==> src/rtl/fetch_pkg.sv <==
// fetch_pkg: shared definitions for the fetch sequencing controller.
//   - state_e      : controller states (IDLE, LOAD, RUN, DONE)
//   - OP_BZ/OP_JMP : opcode encodings held in the top three instruction bits
//   - *_DEF        : default widths for instruction, PC and branch offset
//   - is_halt()    : HALT is a JMP whose offset is zero (jump-to-self)
package fetch_pkg;

    localparam int INSTR_W_DEF = 9;
    localparam int PC_W_DEF    = 8;
    localparam int OFF_W_DEF   = 6;

    localparam logic [2:0] OP_BZ  = 3'b111;
    localparam logic [2:0] OP_JMP = 3'b110;

    typedef enum logic [1:0] {
        IDLE = 2'd0,
        LOAD = 2'd1,
        RUN  = 2'd2,
        DONE = 2'd3
    } state_e;

    // Takes the opcode and a "offset field is zero" flag so it works for
    // any offset width.
    function automatic logic is_halt(input logic [2:0] op, input logic off_is_zero);
        return (op == OP_JMP) && off_is_zero;
    endfunction

endpackage

==> src/rtl/branch_decide.sv <==
// branch_decide: combinational instruction decode for the fetch controller.
// Ports:
//   instr_i     in  INSTR_W  instruction at the current PC
//   zero_flag_i in  1        registered architectural zero flag
//   branch_o    out 1        taken branch (JMP, or BZ with flag set); never on HALT
//   offset_o    out OFF_W    instr_i[OFF_W-1:0], passed through unconditionally
//   halt_o      out 1        instruction is HALT
module branch_decide
    import fetch_pkg::*;
#(
    parameter int INSTR_W = INSTR_W_DEF,
    parameter int OFF_W   = OFF_W_DEF
) (
    input  logic [INSTR_W-1:0] instr_i,
    input  logic               zero_flag_i,
    output logic               branch_o,
    output logic [OFF_W-1:0]   offset_o,
    output logic               halt_o
);

    logic [2:0] op;

    assign op       = instr_i[INSTR_W-1 -: 3];
    assign offset_o = instr_i[OFF_W-1:0];
    assign halt_o   = is_halt(op, offset_o == '0);
    // HALT is encoded as a JMP but must not request a branch.
    assign branch_o = !halt_o && ((op == OP_JMP) || ((op == OP_BZ) && zero_flag_i));

endmodule

==> src/rtl/fetch_ctrl.sv <==
// fetch_ctrl: sequencing controller driving the fetch unit's PC controls.
// Sequence: IDLE --Go--> LOAD (Start pulse) --> RUN (branch decisions,
// watchdog) --HALT/timeout--> DONE (held until Go drops) --> IDLE.
// Handshake: Go is a level; it is accepted in IDLE, ignored in LOAD/RUN,
// and in DONE it must be seen low before the controller returns to IDLE.
// Ports:
//   CLK, Reset            clock, synchronous active-high reset
//   Go, Go_Addr           run request and program start address
//   Instr                 instruction at the current PC
//   Alu_Zero, Zero_We     zero-flag write data and enable (any state)
//   Start, Start_Addr     load PC from Start_Addr (one LOAD cycle)
//   Branch, Offset        PC <= PC + Offset when Branch (RUN only)
//   Done, Timeout         program finished; finish caused by watchdog
//   Zero_Flag             current zero flag
// Optional (macro FETCH_CTRL_PERF_EN):
//   Cycle_Count, Branch_Count  RUN cycles / taken branches of last program,
//                              cleared in LOAD, saturating at 16'hFFFF
module fetch_ctrl
    import fetch_pkg::*;
#(
    parameter int INSTR_W    = INSTR_W_DEF,
    parameter int PC_W       = PC_W_DEF,
    parameter int OFF_W      = OFF_W_DEF,
    parameter int MAX_CYCLES = 4096
) (
    input  logic               CLK,
    input  logic               Reset,
    input  logic               Go,
    input  logic [PC_W-1:0]    Go_Addr,
    input  logic [INSTR_W-1:0] Instr,
    input  logic               Alu_Zero,
    input  logic               Zero_We,
    output logic               Start,
    output logic [PC_W-1:0]    Start_Addr,
    output logic               Branch,
    output logic [OFF_W-1:0]   Offset,
    output logic               Done,
    output logic               Timeout,
`ifdef FETCH_CTRL_PERF_EN
    output logic [15:0]        Cycle_Count,
    output logic [15:0]        Branch_Count,
`endif
    output logic               Zero_Flag
);

    localparam int               CNT_W    = $clog2(MAX_CYCLES);
    localparam logic [CNT_W-1:0] CNT_LAST = CNT_W'(MAX_CYCLES - 1);

    state_e            state_q;
    logic              start_q;
    logic [PC_W-1:0]   start_addr_q;
    logic              done_q;
    logic              timeout_q;
    logic              zero_q;
    logic [CNT_W-1:0]  cnt_q;

    logic              dec_branch;
    logic              dec_halt;

`ifdef FETCH_CTRL_PERF_EN
    logic [15:0]       cyc_cnt_q;
    logic [15:0]       br_cnt_q;
`endif

    branch_decide #(
        .INSTR_W (INSTR_W),
        .OFF_W   (OFF_W)
    ) u_branch_decide (
        .instr_i     (Instr),
        .zero_flag_i (zero_q),
        .branch_o    (dec_branch),
        .offset_o    (Offset),
        .halt_o      (dec_halt)
    );

    // Branch reflects the current instruction and the old flag; only live in RUN.
    assign Branch     = (state_q == RUN) && dec_branch;
    assign Start      = start_q;
    assign Start_Addr = start_addr_q;
    assign Done       = done_q;
    assign Timeout    = timeout_q;
    assign Zero_Flag  = zero_q;

    always_ff @(posedge CLK) begin
        if (Reset) begin
            state_q      <= IDLE;
            start_q      <= 1'b0;
            start_addr_q <= '0;
            done_q       <= 1'b0;
            timeout_q    <= 1'b0;
            zero_q       <= 1'b0;
            cnt_q        <= '0;
`ifdef FETCH_CTRL_PERF_EN
            cyc_cnt_q    <= '0;
            br_cnt_q     <= '0;
`endif
        end else begin
            if (Zero_We) begin
                zero_q <= Alu_Zero;
            end

            case (state_q)
                IDLE: begin
                    done_q    <= 1'b0;
                    timeout_q <= 1'b0;
                    if (Go) begin
                        state_q      <= LOAD;
                        start_addr_q <= Go_Addr;
                        start_q      <= 1'b1;
                    end
                end

                LOAD: begin
                    start_q <= 1'b0;
                    cnt_q   <= '0;
                    state_q <= RUN;
`ifdef FETCH_CTRL_PERF_EN
                    cyc_cnt_q <= '0;
                    br_cnt_q  <= '0;
`endif
                end

                RUN: begin
`ifdef FETCH_CTRL_PERF_EN
                    if (cyc_cnt_q != 16'hFFFF) cyc_cnt_q <= cyc_cnt_q + 16'd1;
                    if (dec_branch && (br_cnt_q != 16'hFFFF)) br_cnt_q <= br_cnt_q + 16'd1;
`endif
                    // HALT has priority over the watchdog on the same cycle.
                    if (dec_halt) begin
                        state_q <= DONE;
                        done_q  <= 1'b1;
                    end else if (cnt_q == CNT_LAST) begin
                        state_q   <= DONE;
                        done_q    <= 1'b1;
                        timeout_q <= 1'b1;
                    end else begin
                        // Only advanced while staying in RUN, so it never wraps.
                        cnt_q <= cnt_q + CNT_W'(1);
                    end
                end

                DONE: begin
                    if (!Go) begin
                        state_q   <= IDLE;
                        done_q    <= 1'b0;
                        timeout_q <= 1'b0;
                    end
                end

                default: state_q <= IDLE;
            endcase
        end
    end

`ifdef FETCH_CTRL_PERF_EN
    assign Cycle_Count  = cyc_cnt_q;
    assign Branch_Count = br_cnt_q;
`endif

endmodule

==> config.mk <==
export PLATFORM = asap7
export DESIGN_NAME = fetch_ctrl
export DESIGN_NICKNAME = d
export VERILOG_FILES = /design/src/rtl/fetch_pkg.sv /design/src/rtl/branch_decide.sv /design/src/rtl/fetch_ctrl.sv
export SDC_FILE = /design/constraint.sdc
export NUM_CORES = 1
export LEC_CHECK = 0
export BUFFER_PORTS_ARGS = -buffer_cell BUFx4_ASAP7_75t_R
export CORE_MARGIN = 1.2
export CORE_UTILIZATION = 35
export CORNER = WC
export CTS_CLUSTER_SIZE = 16
export DETAILED_ROUTE_END_ITERATION = 10
export PLACE_DENSITY_LB_ADDON = 0.08
export RECOVER_POWER = 50
export SLEW_MARGIN = 20
export SYNTH_ARGS = -nofsm -noshare
export SYNTH_HDL_FRONTEND = slang
export SYNTH_SLANG_ARGS = --single-unit
==> constraint.sdc <==
# times in ps, capacitances in fF
create_clock -name CLK -period 490 [get_ports CLK]
set_input_delay 98 -clock CLK [delete_from_list [all_inputs] [get_ports CLK]]
set_output_delay 98 -clock CLK [all_outputs]
set_load 1 [all_outputs]
After elaboration in Yosys (flattened, before gate mapping)
Index checks and enable logic that the tools add are counted.
Operators by class
  reduce and logical (&&, ||, !) cells: 17
  multiplexer cells: 16
  add/sub/neg operators: 1
  equal/unequal tests: 12
Operator list (count)
  12-bit 2-to-1 mux: 2
  12-bit one-hot mux with 2 select lines: 1
  12-bit by 1-bit adder with 12-bit output, second input constant: 1
  12-bit equality test, second input constant: 1
  3-bit AND reduction: 3
  2-bit 2-to-1 mux: 4
  2-bit != test, second input constant: 4
  2-bit one-hot mux with 4 select lines: 1
  3-bit equality test, second input constant: 2
  6-bit logical NOT: 1
  1-bit one-hot mux with 3 select lines: 2
  1-bit 2-to-1 mux: 5
  2-bit equality test, second input constant: 2
  1-bit logical AND: 4
  2-bit AND reduction: 2
  4-bit AND reduction: 1
  2-bit nonzero test: 2
  3-bit by 1-bit != test with 1-bit output, second input constant: 1
  3-bit nonzero test: 1
  2-bit by 1-bit equality test with 1-bit output, second input constant: 1
  2-bit logical NOT: 1
  2-bit by 1-bit != test with 1-bit output, second input constant: 1
  1-bit one-hot mux with 2 select lines: 1
  1-bit logical NOT: 1
  1-bit logical OR: 1
Word-level totals
  input port bits: 22
  word-level logic and storage cells: 53
  register bits after elaboration: 26
  output and inout port bits: 19

Longest topological paths before layout
Gate-level depths: netlist (run 1).
  depth in word-level cells: 5
  mapped depth: 8
  gate-level depth less buffers: 5

Hierarchy
A second synthesis (run 1) with hierarchy kept.
Unflattened totals
  cell total of the unflattened synthesis: 177
  area total of the unflattened synthesis: 20.718 um2
Modules (own cells, without submodules)
  fetch_ctrl: times used 1, sequential area each 7.582 um2, area an instance 19.348 um2, cells an instance 162
  branch_decide: times used 1, sequential area each 0.000 um2, area an instance 1.371 um2, cells an instance 15

Least setup slack after synthesis (run 1)
Ideal clock, no wire load.
  kind: reg-to-reg
  start point: register cnt_q[3]
  end point: register cnt_q[8]
  cell stages (with the launch flop): 7
  setup time: 7.9 ps
  buffers on the path: 1
  period minus slack after synthesis: 401.0 ps
  slack: 89.0 ps
  data required time: 482.1 ps
  arrival: 393.1 ps
  path through: DFFHQNx1 OR3x2 NOR3x2 AOI211x1 OA211x2 OA211x2 BUFx6f
On the way
  cells in the longest elaborated chain, start to end: 4
  elaborated cells between the ends (all ways): 7
  classes of those cells: add/sub: 1; eq/ne: 2; mux: 3; reduce/logical: 1
RTL lines
  from (decl): line fetch_ctrl.sv:55  | logic [CNT_W-1:0] cnt_q;
  from (signal assigned): line fetch_ctrl.sv:138  | cnt_q <= cnt_q + CNT_W'(1);
  12-bit by 1-bit adder with 12-bit output: line fetch_ctrl.sv:138
  12-bit 2-to-1 mux: line fetch_ctrl.sv:132  | end else if (cnt_q == CNT_LAST) begin
  12-bit 2-to-1 mux: line fetch_ctrl.sv:129  | if (dec_halt) begin
  12-bit one-hot mux with 2 select lines: line fetch_ctrl.sv:102  | case (state_q)
Parallel ways exist; a longest one is shown, timed or not. The select of a mux whose other input is x is not followed.
A chain may end at the register's enable or synchronous reset.

Worst setup path in the final report (run 1)
  start point: register state_q[1]
  end point: output port Branch
On the way
  cells in the longest elaborated chain, start to end: 2
RTL lines
  from (decl): line fetch_ctrl.sv:49  | state_e state_q;
  from (signal assigned): line fetch_ctrl.sv:86  | state_q <= IDLE;
  from (signal assigned): line fetch_ctrl.sv:107  | state_q <= LOAD;
  from (signal assigned): line fetch_ctrl.sv:116  | state_q <= RUN;
  2-bit equality test: line fetch_ctrl.sv:77  | assign Branch = (state_q == RUN) && dec_branch;
  1-bit logical AND: line fetch_ctrl.sv:77
  to (decl): line fetch_ctrl.sv:35  | output logic Branch,
No other way between the ends.

==> results of run 1 <==
cells by family (layout without fill, tap and decap cells):
group | count (synthesis) | after routing | synth area share
buffers and inverters | 67 | 82 | 0.190
AO/OA/AOI/OAI | 51 | 51 | 0.281
AND/OR/NAND/NOR | 38 | 38 | 0.175
flip-flops | 26 | 26 | 0.354
report_power, final:
| part | switching (mW) | internal, mW |
|---|---|---|
| Combinational | 0.0124 | 0.0163 |
| Clock | 0.0156 | 0.00575 |
| Sequential | 0.00130 | 0.0533 |
what timing repair did:
item / 4_1_cts / 5_1_grt
setup buffers: 0 / 1
hold buffers: 0 / 0
setup endpoints to repair: 0 / 1
worst paths after layout:
path | slack, ps | start | cells after the start | end
min reg2reg | 85 | cnt_q[11] | 1 | cnt_q[11]
max | 29 | state_q[1] | 5 | Branch
max reg2reg | 58 | cnt_q[0] | 5 | cnt_q[2]
min | 37 | Reset | 2 | cnt_q[11]
cell usage in the layout, fill, tap and decap left out:
cell / n
AND2x2_ASAP7_75t_R: 6
AND3x1_ASAP7_75t_R: 5
AND4x1_ASAP7_75t_R: 1
AND5x1_ASAP7_75t_R: 2
AO211x2_ASAP7_75t_R: 1
AO21x1_ASAP7_75t_R: 12
AO22x1_ASAP7_75t_R: 5
AO32x1_ASAP7_75t_R: 8
AOI211x1_ASAP7_75t_R: 3
BUFx2_ASAP7_75t_R: 7
BUFx4_ASAP7_75t_R: 40
DFFHQNx1_ASAP7_75t_R: 26
INVx1_ASAP7_75t_R: 34
INVx3_ASAP7_75t_R: 1
NAND2x1_ASAP7_75t_R: 6
NOR2x1_ASAP7_75t_R: 1
NOR3x1_ASAP7_75t_R: 1
NOR3x2_ASAP7_75t_R: 1
OA211x2_ASAP7_75t_R: 17
OA21x2_ASAP7_75t_R: 4
OA31x2_ASAP7_75t_R: 1
OR3x1_ASAP7_75t_R: 11
OR3x2_ASAP7_75t_R: 1
OR4x1_ASAP7_75t_R: 2
OR4x2_ASAP7_75t_R: 1
cell type report:
| class | instances | area, um^2 | share of cell area |
|---|---|---|---|
| multi-input cells | 89 | 9.75 | 0.388 |
| flip-flops and latches | 26 | 7.58 | 0.302 |
| repair buffers | 44 | 4.37 | 0.174 |
| well taps | 56 | 1.63 | 0.0650 |
| inverters | 34 | 1.49 | 0.0592 |
| clock buffers | 3 | 0.219 | 0.00871 |
| clock inverters | 1 | 0.0729 | 0.00290 |
routing by layer:
metal  GRT usage  vias to the layer above  wire length, um
M1             -                      634                -
M6             0                        0                0
M4        0.0151                       21               35
M7             0                        -                0
M3         0.103                       92              200
M5        0.0149                        0               14
M2         0.115                      845              174
sequential cells by signal (all words and copies together) (netlist names):
signal	flops
Timeout	1
cnt_q	12
Zero_Flag	1
state_q	2
Done	1
Start	1
Start_Addr	8
==> metrics.json, run 1 <==
{
  "status": {
    "outcome": "complete, no violations"
  },
  "synth": {
    "netlist.area_leader.share": 0.354,
    "synth.cells.most_frequent": "INVx1_ASAP7_75t_R (34), BUFx2_ASAP7_75t_R (30), DFFHQNx1_ASAP7_75t_R (26), OA211x2_ASAP7_75t_R (17), AO21x1_ASAP7_75t_R (12)",
    "yosys_register_bits": 26,
    "post_synth_num_cell_types": 25,
    "avg_cell_area_syn_um2": 0.118,
    "synth_fp_nets": 204,
    "synth.top_cells.by_area": "DFFHQNx1_ASAP7_75t_R (35%), BUFx2_ASAP7_75t_R (10%), OA211x2_ASAP7_75t_R (9.3%), INVx1_ASAP7_75t_R (7.0%), AO21x1_ASAP7_75t_R (4.9%)",
    "yosys.area.top_type": "DFFHQNx1_ASAP7_75t_R",
    "syn-instance-count": 182,
    "synth-async-reset-ratio": 0,
    "ys_warn_count": 1,
    "yosys.cell_count.top_type": "INVx1_ASAP7_75t_R",
    "postSynth.topFlopCell": "DFFHQNx1_ASAP7_75t_R",
    "synth.cell_area_um2": 21.4,
    "synth.yosys.seq_area_share": 0.354
  },
  "sta": {
    "rsz0062_at_grt": "false",
    "finalMaxSlewViolations": 0,
    "max_freq_mhz": 2170,
    "final_period_minus_worst_setup_slack_ps": 461,
    "final-setup-viol-count": 0,
    "finalHoldViolations": 0,
    "tightest_slew_ps": 137,
    "setup_tns_ps": 0,
    "timing.slew.headroom": 0.571,
    "whs_ps": 37.4,
    "smallest_setup_slack_after_layout_ps": 29.0,
    "finClkSkew_ps": 8.57,
    "post_route_fraction_of_the_period_consumed_by_the_critical_path": 0.941
  },
  "worst_setup_path": {
    "worstPathRequired_ps": 392,
    "delay_of_the_slowest_critical_path_stage_ps": 101,
    "worst_setup_path_end_kind": "output pin",
    "setup.worst_path.class": "reg -> out",
    "startpoint_type": "register",
    "critical_path_buf_inv_count": 2,
    "cp_top_family": "simple AND/OR/NAND/NOR gates",
    "critPathSlowestCell": "DFFHQNx1_ASAP7_75t_R",
    "path_cells": "INVx1, NAND2x1, NOR2x1, AND4x1, BUFx4",
    "cp_max_fo": 5,
    "worst_ep_arrival_time_ps": 363
  },
  "die": {
    "placementRows": 28,
    "io-pin-count": 41,
    "floorplan.die_area_um2": 104,
    "fp.dieH_um": 10.2,
    "core_area_um2": 58.4,
    "die_w_um": 10.2,
    "starting_density": 0.366
  },
  "cts": {
    "clock-root-buffer": "BUFx2_ASAP7_75t_R",
    "cts_made_buffers": 3,
    "tritoncts_clock_tree": "done",
    "clock_path_buffers": 2,
    "clk_pin_slew_ps": 70,
    "clock_tree.htree_level_count": 1,
    "numClockSinks": 26,
    "post_cts.resized_instances": 0,
    "clk_latency_ps": 77
  },
  "route": {
    "initialDrtViolationCount": 32,
    "detail_route_antenna_nets": 0,
    "avgViaCountPerCell": 6.29,
    "drt_drc_violations_left": 0,
    "routed-via-count": 1592,
    "wl_um": 426,
    "dr.pass1.iters": 3,
    "detail_route.wl_per_cell_um": 1.68
  },
  "power": {
    "worst_ir_drop_vdd_v": 0.00120,
    "power.static_leakage_nw": 301,
    "total_power_mw": 0.105,
    "power.density_nw_per_um2": 4180
  },
  "finish": {
    "area_growth_pct": 17.4,
    "final_nets": 220,
    "drive_above_1_share": 0.406,
    "final_core_util": 0.430,
    "fillers": 305,
    "fin_cells": 253,
    "num_antenna_cells": 0,
    "design_area_um2": 25.1
  },
  "place": {
    "detailedPlacementHpwl_um": 324,
    "placed_cells_incl_taps": 248,
    "gpl.final_weighted_congestion": 0.529,
    "place_ws_ps": 56.0,
    "io_buf_count": 40,
    "dpl-instance-area_um2": 24.8
  },
  "grt": {
    "grt_use_total": 0.0512,
    "first_global_vias": 1558,
    "maximum_number_of_pins_on_one_net_before_global_route_repair": 16,
    "gr-total-overflow": 0,
    "grt_first_pass_wirelength_um": 687
  },
  "min_path": {
    "min-delay-path-class": "in -> reg"
  },
  "run": {
    "max_cap_violations": 0
  }
}
Note: power is estimated with default switching activity, not from simulation.
==> run 2: changes to the inputs <==
- MAX_ROUTING_LAYER: default -> M5
==> metrics.json, run 2 (same netlist as run 1, synthesis figures left out) <==
{
  "grt": {
    "maximum_number_of_pins_on_one_net_before_global_route_repair": 16,
    "gr-usage-m3": 0.0983,
    "gr-total-overflow": 0,
    "grt_most_used_layer": "M2",
    "grt_use_total": 0.0650,
    "first_global_vias": 1502,
    "grt_first_pass_wirelength_um": 669,
    "grtUsagem2": 0.113,
    "gr-usage-m4": 0.0143
  },
  "finish": {
    "largest_register_ffs": 12,
    "regMostFlops": "cnt_q",
    "num_antenna_cells": 0,
    "mostFrequentLayoutCells": "BUFx4_ASAP7_75t_R (40), INVx1_ASAP7_75t_R (34), DFFHQNx1_ASAP7_75t_R (26), OA211x2_ASAP7_75t_R (17), AO21x1_ASAP7_75t_R (12)",
    "fillers": 305,
    "area_growth_pct": 17.4,
    "final_common_cell": "BUFx4_ASAP7_75t_R",
    "final_nets": 220,
    "drive_above_1_share": 0.406
  },
  "die": {
    "fp.dieH_um": 10.2,
    "placementRows": 28,
    "die_w_um": 10.2,
    "core_area_um2": 58.4,
    "starting_density": 0.366,
    "floorplan.die_area_um2": 104,
    "io-pin-count": 41
  },
  "worst_setup_path": {
    "worst_r2r_path_depth": 5,
    "worst_ep_arrival_time_ps": 370,
    "cp_max_fo": 5,
    "startpoint_type": "register",
    "setup.worst_path.class": "reg -> out",
    "worstPathRequired_ps": 392,
    "worst_setup_path_end_kind": "output pin"
  },
  "run": {
    "max_cap_violations": 0
  },
  "min_path": {
    "min-delay-path-class": "in -> reg",
    "hold-path-cell-count": 2
  },
  "sta": {
    "finalMaxSlewViolations": 0,
    "finClkSkew_ps": 9.22,
    "final_period_minus_worst_setup_slack_ps": 468,
    "final-setup-viol-count": 0,
    "smallest_setup_slack_after_layout_ps": 21.5,
    "timing.slew.headroom": 0.572,
    "max_freq_mhz": 2130,
    "finalHoldViolations": 0,
    "post_route_fraction_of_the_period_consumed_by_the_critical_path": 0.956,
    "tightest_slew_ps": 137
  },
  "place": {
    "gpl.final_weighted_congestion": 0.536,
    "io_buf_count": 40,
    "place_ws_ps": 57.3,
    "detailedPlacementHpwl_um": 323
  },
  "cts": {
    "hold_buffers": 0,
    "clock_path_buffers": 2,
    "post_cts.resized_instances": 0,
    "clock-root-buffer": "BUFx2_ASAP7_75t_R",
    "clk_latency_ps": 78,
    "cts_made_buffers": 3,
    "clk_pin_slew_ps": 71,
    "clock_tree.htree_level_count": 1,
    "tritoncts_clock_tree": "done",
    "numClockSinks": 26
  },
  "power": {
    "worst_ir_drop_vdd_v": 0.00102,
    "total_power_mw": 0.105,
    "power.static_leakage_nw": 301,
    "power.density_nw_per_um2": 4180
  },
  "route": {
    "routedLengthm2_um": 177,
    "initialDrtViolationCount": 25,
    "m4_length_um": 37,
    "avgViaCountPerCell": 6.24,
    "detail_route_antenna_nets": 0,
    "route.m3.wl_um": 194,
    "detail_route.wl_per_cell_um": 1.68,
    "drt_drc_violations_left": 0,
    "routed-via-count": 1579,
    "wl_um": 426,
    "dr.pass1.iters": 4
  },
  "status": {
    "outcome": "complete, no violations"
  }
}
run 2: cell counts in the layout (fill, tap and decap cells not counted):
No cell type changed its count.
run 2: layer usage:
metal,vias to the layer above,part of all wire
M7,-,0
M6,0,0
M5,0,0.038
M4,19,0.087
M3,92,0.46
M2,833,0.42
M1,635,-
run 2: where the power goes:
part	switching (mW)	total, mW	leakage (nW)	internal (mW)
sequential	0.00135	0.0547	68.9	0.0533
clock	0.0157	0.0215	3.89	0.00576
combinational	0.0123	0.0288	228	0.0163
run 2: path summary, 6_finish.rpt:
path | from | end | slack (ps)
hold reg to reg | cnt_q[11] | cnt_q[11] | 86
setup / recovery | state_q[1] | Branch | 22
setup reg to reg | cnt_q[0] | cnt_q[2] | 56
hold / removal | Reset | cnt_q[11] | 39
run 2: metrics by stage:
step	TNS, ps	cells	hold slack [ps]	cell area, um^2	util
2_1_floorplan	0	182	80.4	21.4	-
3_3_place_gp	0	248	84.1	24.8	0.424
3_5_place_dp	0	248	87.8	24.8	0.424
4_1_cts	0	252	36.2	25.1	0.429
5_1_grt	-0.365	253	35.8	25.1	0.430
6_report	0	253	39.1	25.1	0.430
run 2: repair_timing:
| item | in CTS | in global routing |
|---|---|---|
| setup buffers | 0 | 1 |
| endpoints found under the hold margin | 0 | 0 |
| setup endpoints to repair | 0 | 1 |
run 2: worst max-delay path, cell delays in order (launching register included):
cell                  delay (ps)
DFFHQNx1_ASAP7_75t_R         107
INVx1_ASAP7_75t_R             43
NAND2x1_ASAP7_75t_R           35
NOR2x1_ASAP7_75t_R            26
AND4x1_ASAP7_75t_R            47
BUFx4_ASAP7_75t_R             36
run 2: area by class of cell:
class | count | area, um^2 | area share
inverters | 34 | 1.49 | 0.0592
multi-input cells | 89 | 9.75 | 0.388
clock buffers | 3 | 0.219 | 0.00871
clock inverters | 1 | 0.0729 | 0.00290
repair buffers | 44 | 4.37 | 0.174
flip-flops and latches | 26 | 7.58 | 0.302
well taps | 56 | 1.63 | 0.0650
==> run 3: changes to the inputs <==
- SETUP_SLACK_MARGIN: default -> 40.0
- clock period: 490 -> 385 ps (I/O delays scaled with it)
==> metrics.json, run 3 (same netlist as run 1, synthesis figures left out) <==
{
  "sta": {
    "final_period_minus_worst_setup_slack_ps": 395,
    "finalHoldViolations": 0,
    "rsz0062_at_grt": "true",
    "tightest_slew_ps": 147,
    "finClkSkew_ps": 7.86,
    "finalMaxSlewViolations": 0,
    "whs_ps": 19.9,
    "max_freq_mhz": 2530,
    "final-setup-viol-count": 1,
    "smallest_setup_slack_after_layout_ps": -10.2,
    "timing.slew.headroom": 0.541,
    "post_route_fraction_of_the_period_consumed_by_the_critical_path": 1.03
  },
  "worst_setup_path": {
    "worst_ep_arrival_time_ps": 318,
    "cp_max_fo": 2,
    "delay_of_the_slowest_critical_path_stage_ps": 100,
    "cp_top_family": "flip-flops",
    "regToRegEndpoint": "cnt_q[2]",
    "critPathSlowestCell": "DFFHQNx1_ASAP7_75t_R",
    "reg2reg_from": "cnt_q[7]",
    "regToRegSetupSlack_ps": 4,
    "setup.worst_path.class": "reg -> out",
    "worst_r2r_path_depth": 5,
    "worstPathRequired_ps": 308,
    "startpoint_type": "register",
    "worst_setup_path_end_kind": "output pin",
    "critical_path_buf_inv_count": 2,
    "path_cells": "INVx2, NAND2x2, NOR2x1, AND4x1, BUFx4f"
  },
  "status": {
    "failed_checks": "negative setup slack",
    "outcome": "complete, but fails checks"
  },
  "finish": {
    "num_antenna_cells": 0,
    "mostFrequentLayoutCells": "BUFx4_ASAP7_75t_R (39), INVx1_ASAP7_75t_R (32), DFFHQNx1_ASAP7_75t_R (26), BUFx2_ASAP7_75t_R (18), OA211x2_ASAP7_75t_R (17)",
    "fin_cells": 269,
    "area_growth_pct": 24.7,
    "final_common_cell": "BUFx4_ASAP7_75t_R",
    "regMostFlops": "cnt_q",
    "largest_register_ffs": 12,
    "final_nets": 236,
    "drive_above_1_share": 0.484
  },
  "cts": {
    "cts_made_buffers": 3,
    "numClockSinks": 26,
    "tritoncts_clock_tree": "done",
    "clock_tree.htree_level_count": 1,
    "clk_pin_slew_ps": 70,
    "clock-root-buffer": "BUFx2_ASAP7_75t_R",
    "clk_latency_ps": 77,
    "clock_path_buffers": 2
  },
  "min_path": {
    "min-delay-path-class": "in -> reg",
    "worst_hold_path.endpoint": "cnt_q[11]",
    "hold-path-cell-count": 2,
    "hp-start": "Reset"
  },
  "die": {
    "floorplan.die_area_um2": 104,
    "placementRows": 28,
    "fp.dieH_um": 10.2,
    "die_w_um": 10.2,
    "starting_density": 0.366,
    "core_area_um2": 58.4,
    "io-pin-count": 41
  },
  "route": {
    "routed-via-count": 1652,
    "dr.pass1.iters": 3,
    "detail_route_antenna_nets": 0,
    "initialDrtViolationCount": 34,
    "wl_um": 461,
    "detail_route.wl_per_cell_um": 1.71,
    "drt_drc_violations_left": 0,
    "avgViaCountPerCell": 6.14
  },
  "place": {
    "placed_cells_incl_taps": 257,
    "gpl.final_weighted_congestion": 0.521,
    "detailedPlacementHpwl_um": 341,
    "io_buf_count": 40
  },
  "grt": {
    "first_global_vias": 1594,
    "grt_first_pass_wirelength_um": 735,
    "gr-total-overflow": 0,
    "maximum_number_of_pins_on_one_net_before_global_route_repair": 17,
    "grt_use_total": 0.0717
  },
  "run": {
    "max_cap_violations": 0
  },
  "power": {
    "total_power_mw": 0.138,
    "worst_ir_drop_vdd_v": 0.00127,
    "power.density_nw_per_um2": 5190,
    "power.static_leakage_nw": 334
  }
}
-- run 3: how the worst max path moves through the flow --
stage / start / to / slack [ps] / depth (start not counted)
CTS: state_q[1] / Branch / -11 / 5
global placement: Instr[6] / cnt_q[2] / -19 / 6
global route: state_q[1] / Branch / -26 / 5
detailed placement: Instr[6] / cnt_q[2] / -22 / 6
floorplan: cnt_q[3] / cnt_q[8] / -13 / 6
finish: state_q[1] / Branch / -10 / 5
-- run 3: worst register-to-register path: stages, from the launching register on --
cell	delay [ps]
DFFHQNx1_ASAP7_75t_R	101
OR3x1_ASAP7_75t_R	66
NOR3x2_ASAP7_75t_R	30
AO211x2_ASAP7_75t_R	73
AND3x1_ASAP7_75t_R	55
OA31x2_ASAP7_75t_R	40
-- run 3: report_power, final --
part	total (mW)	internal, mW	switching [mW]
sequential	0.0693	0.0678	0.00146
combinational	0.0421	0.0237	0.0181
clock	0.0270	0.00732	0.0197
-- run 3: layout make-up --
cell class / instances / area [um^2]
Fill cell: 316 / 31.7
Multi-Input combinational cell: 90 / 10.1
Timing Repair Buffer: 59 / 5.54
Tap cell: 56 / 1.63
Inverter: 34 / 1.52
Clock buffer: 3 / 0.219
Clock inverter: 1 / 0.0729
Sequential cell: 26 / 7.58
-- run 3: what timing repair did --
| action | 4_1_cts | 5_1_grt |
|---|---|---|
| pin swaps | 15 | 5 |
| setup endpoints to repair | 16 | 24 |
| hold buffers | 0 | 0 |
| resized for setup | 8 | 5 |
| hold endpoints to repair | 0 | 0 |
| gates cloned | 0 | 1 |
| setup buffers | 5 | 2 |
-- run 3: through the flow --
stage	TNS [ps]	util	setup slack [ps]	area, um^2
6_report	-10.2	0.457	-10.2	26.7
5_1_grt	-88.5	0.457	-26.5	26.7
4_1_cts	-12.5	0.450	-11.5	26.3
3_5_place_dp	-169	0.436	-21.6	25.4
3_3_place_gp	-147	0.436	-19.0	25.4
2_1_floorplan	-29.5	-	-13.0	21.5
-- run 3: routing by layer --
layer | up-vias | wire [um] | global-route usage | part of all wire
M6 | 0 | 0 | - | 0
M2 | 881 | 190 | 0.123 | 0.41
M4 | 22 | 38 | 0.0147 | 0.082
M7 | - | 0 | - | 0
M3 | 82 | 215 | 0.111 | 0.47
M1 | 667 | - | - | -
M5 | 0 | 17 | 0.0186 | 0.037
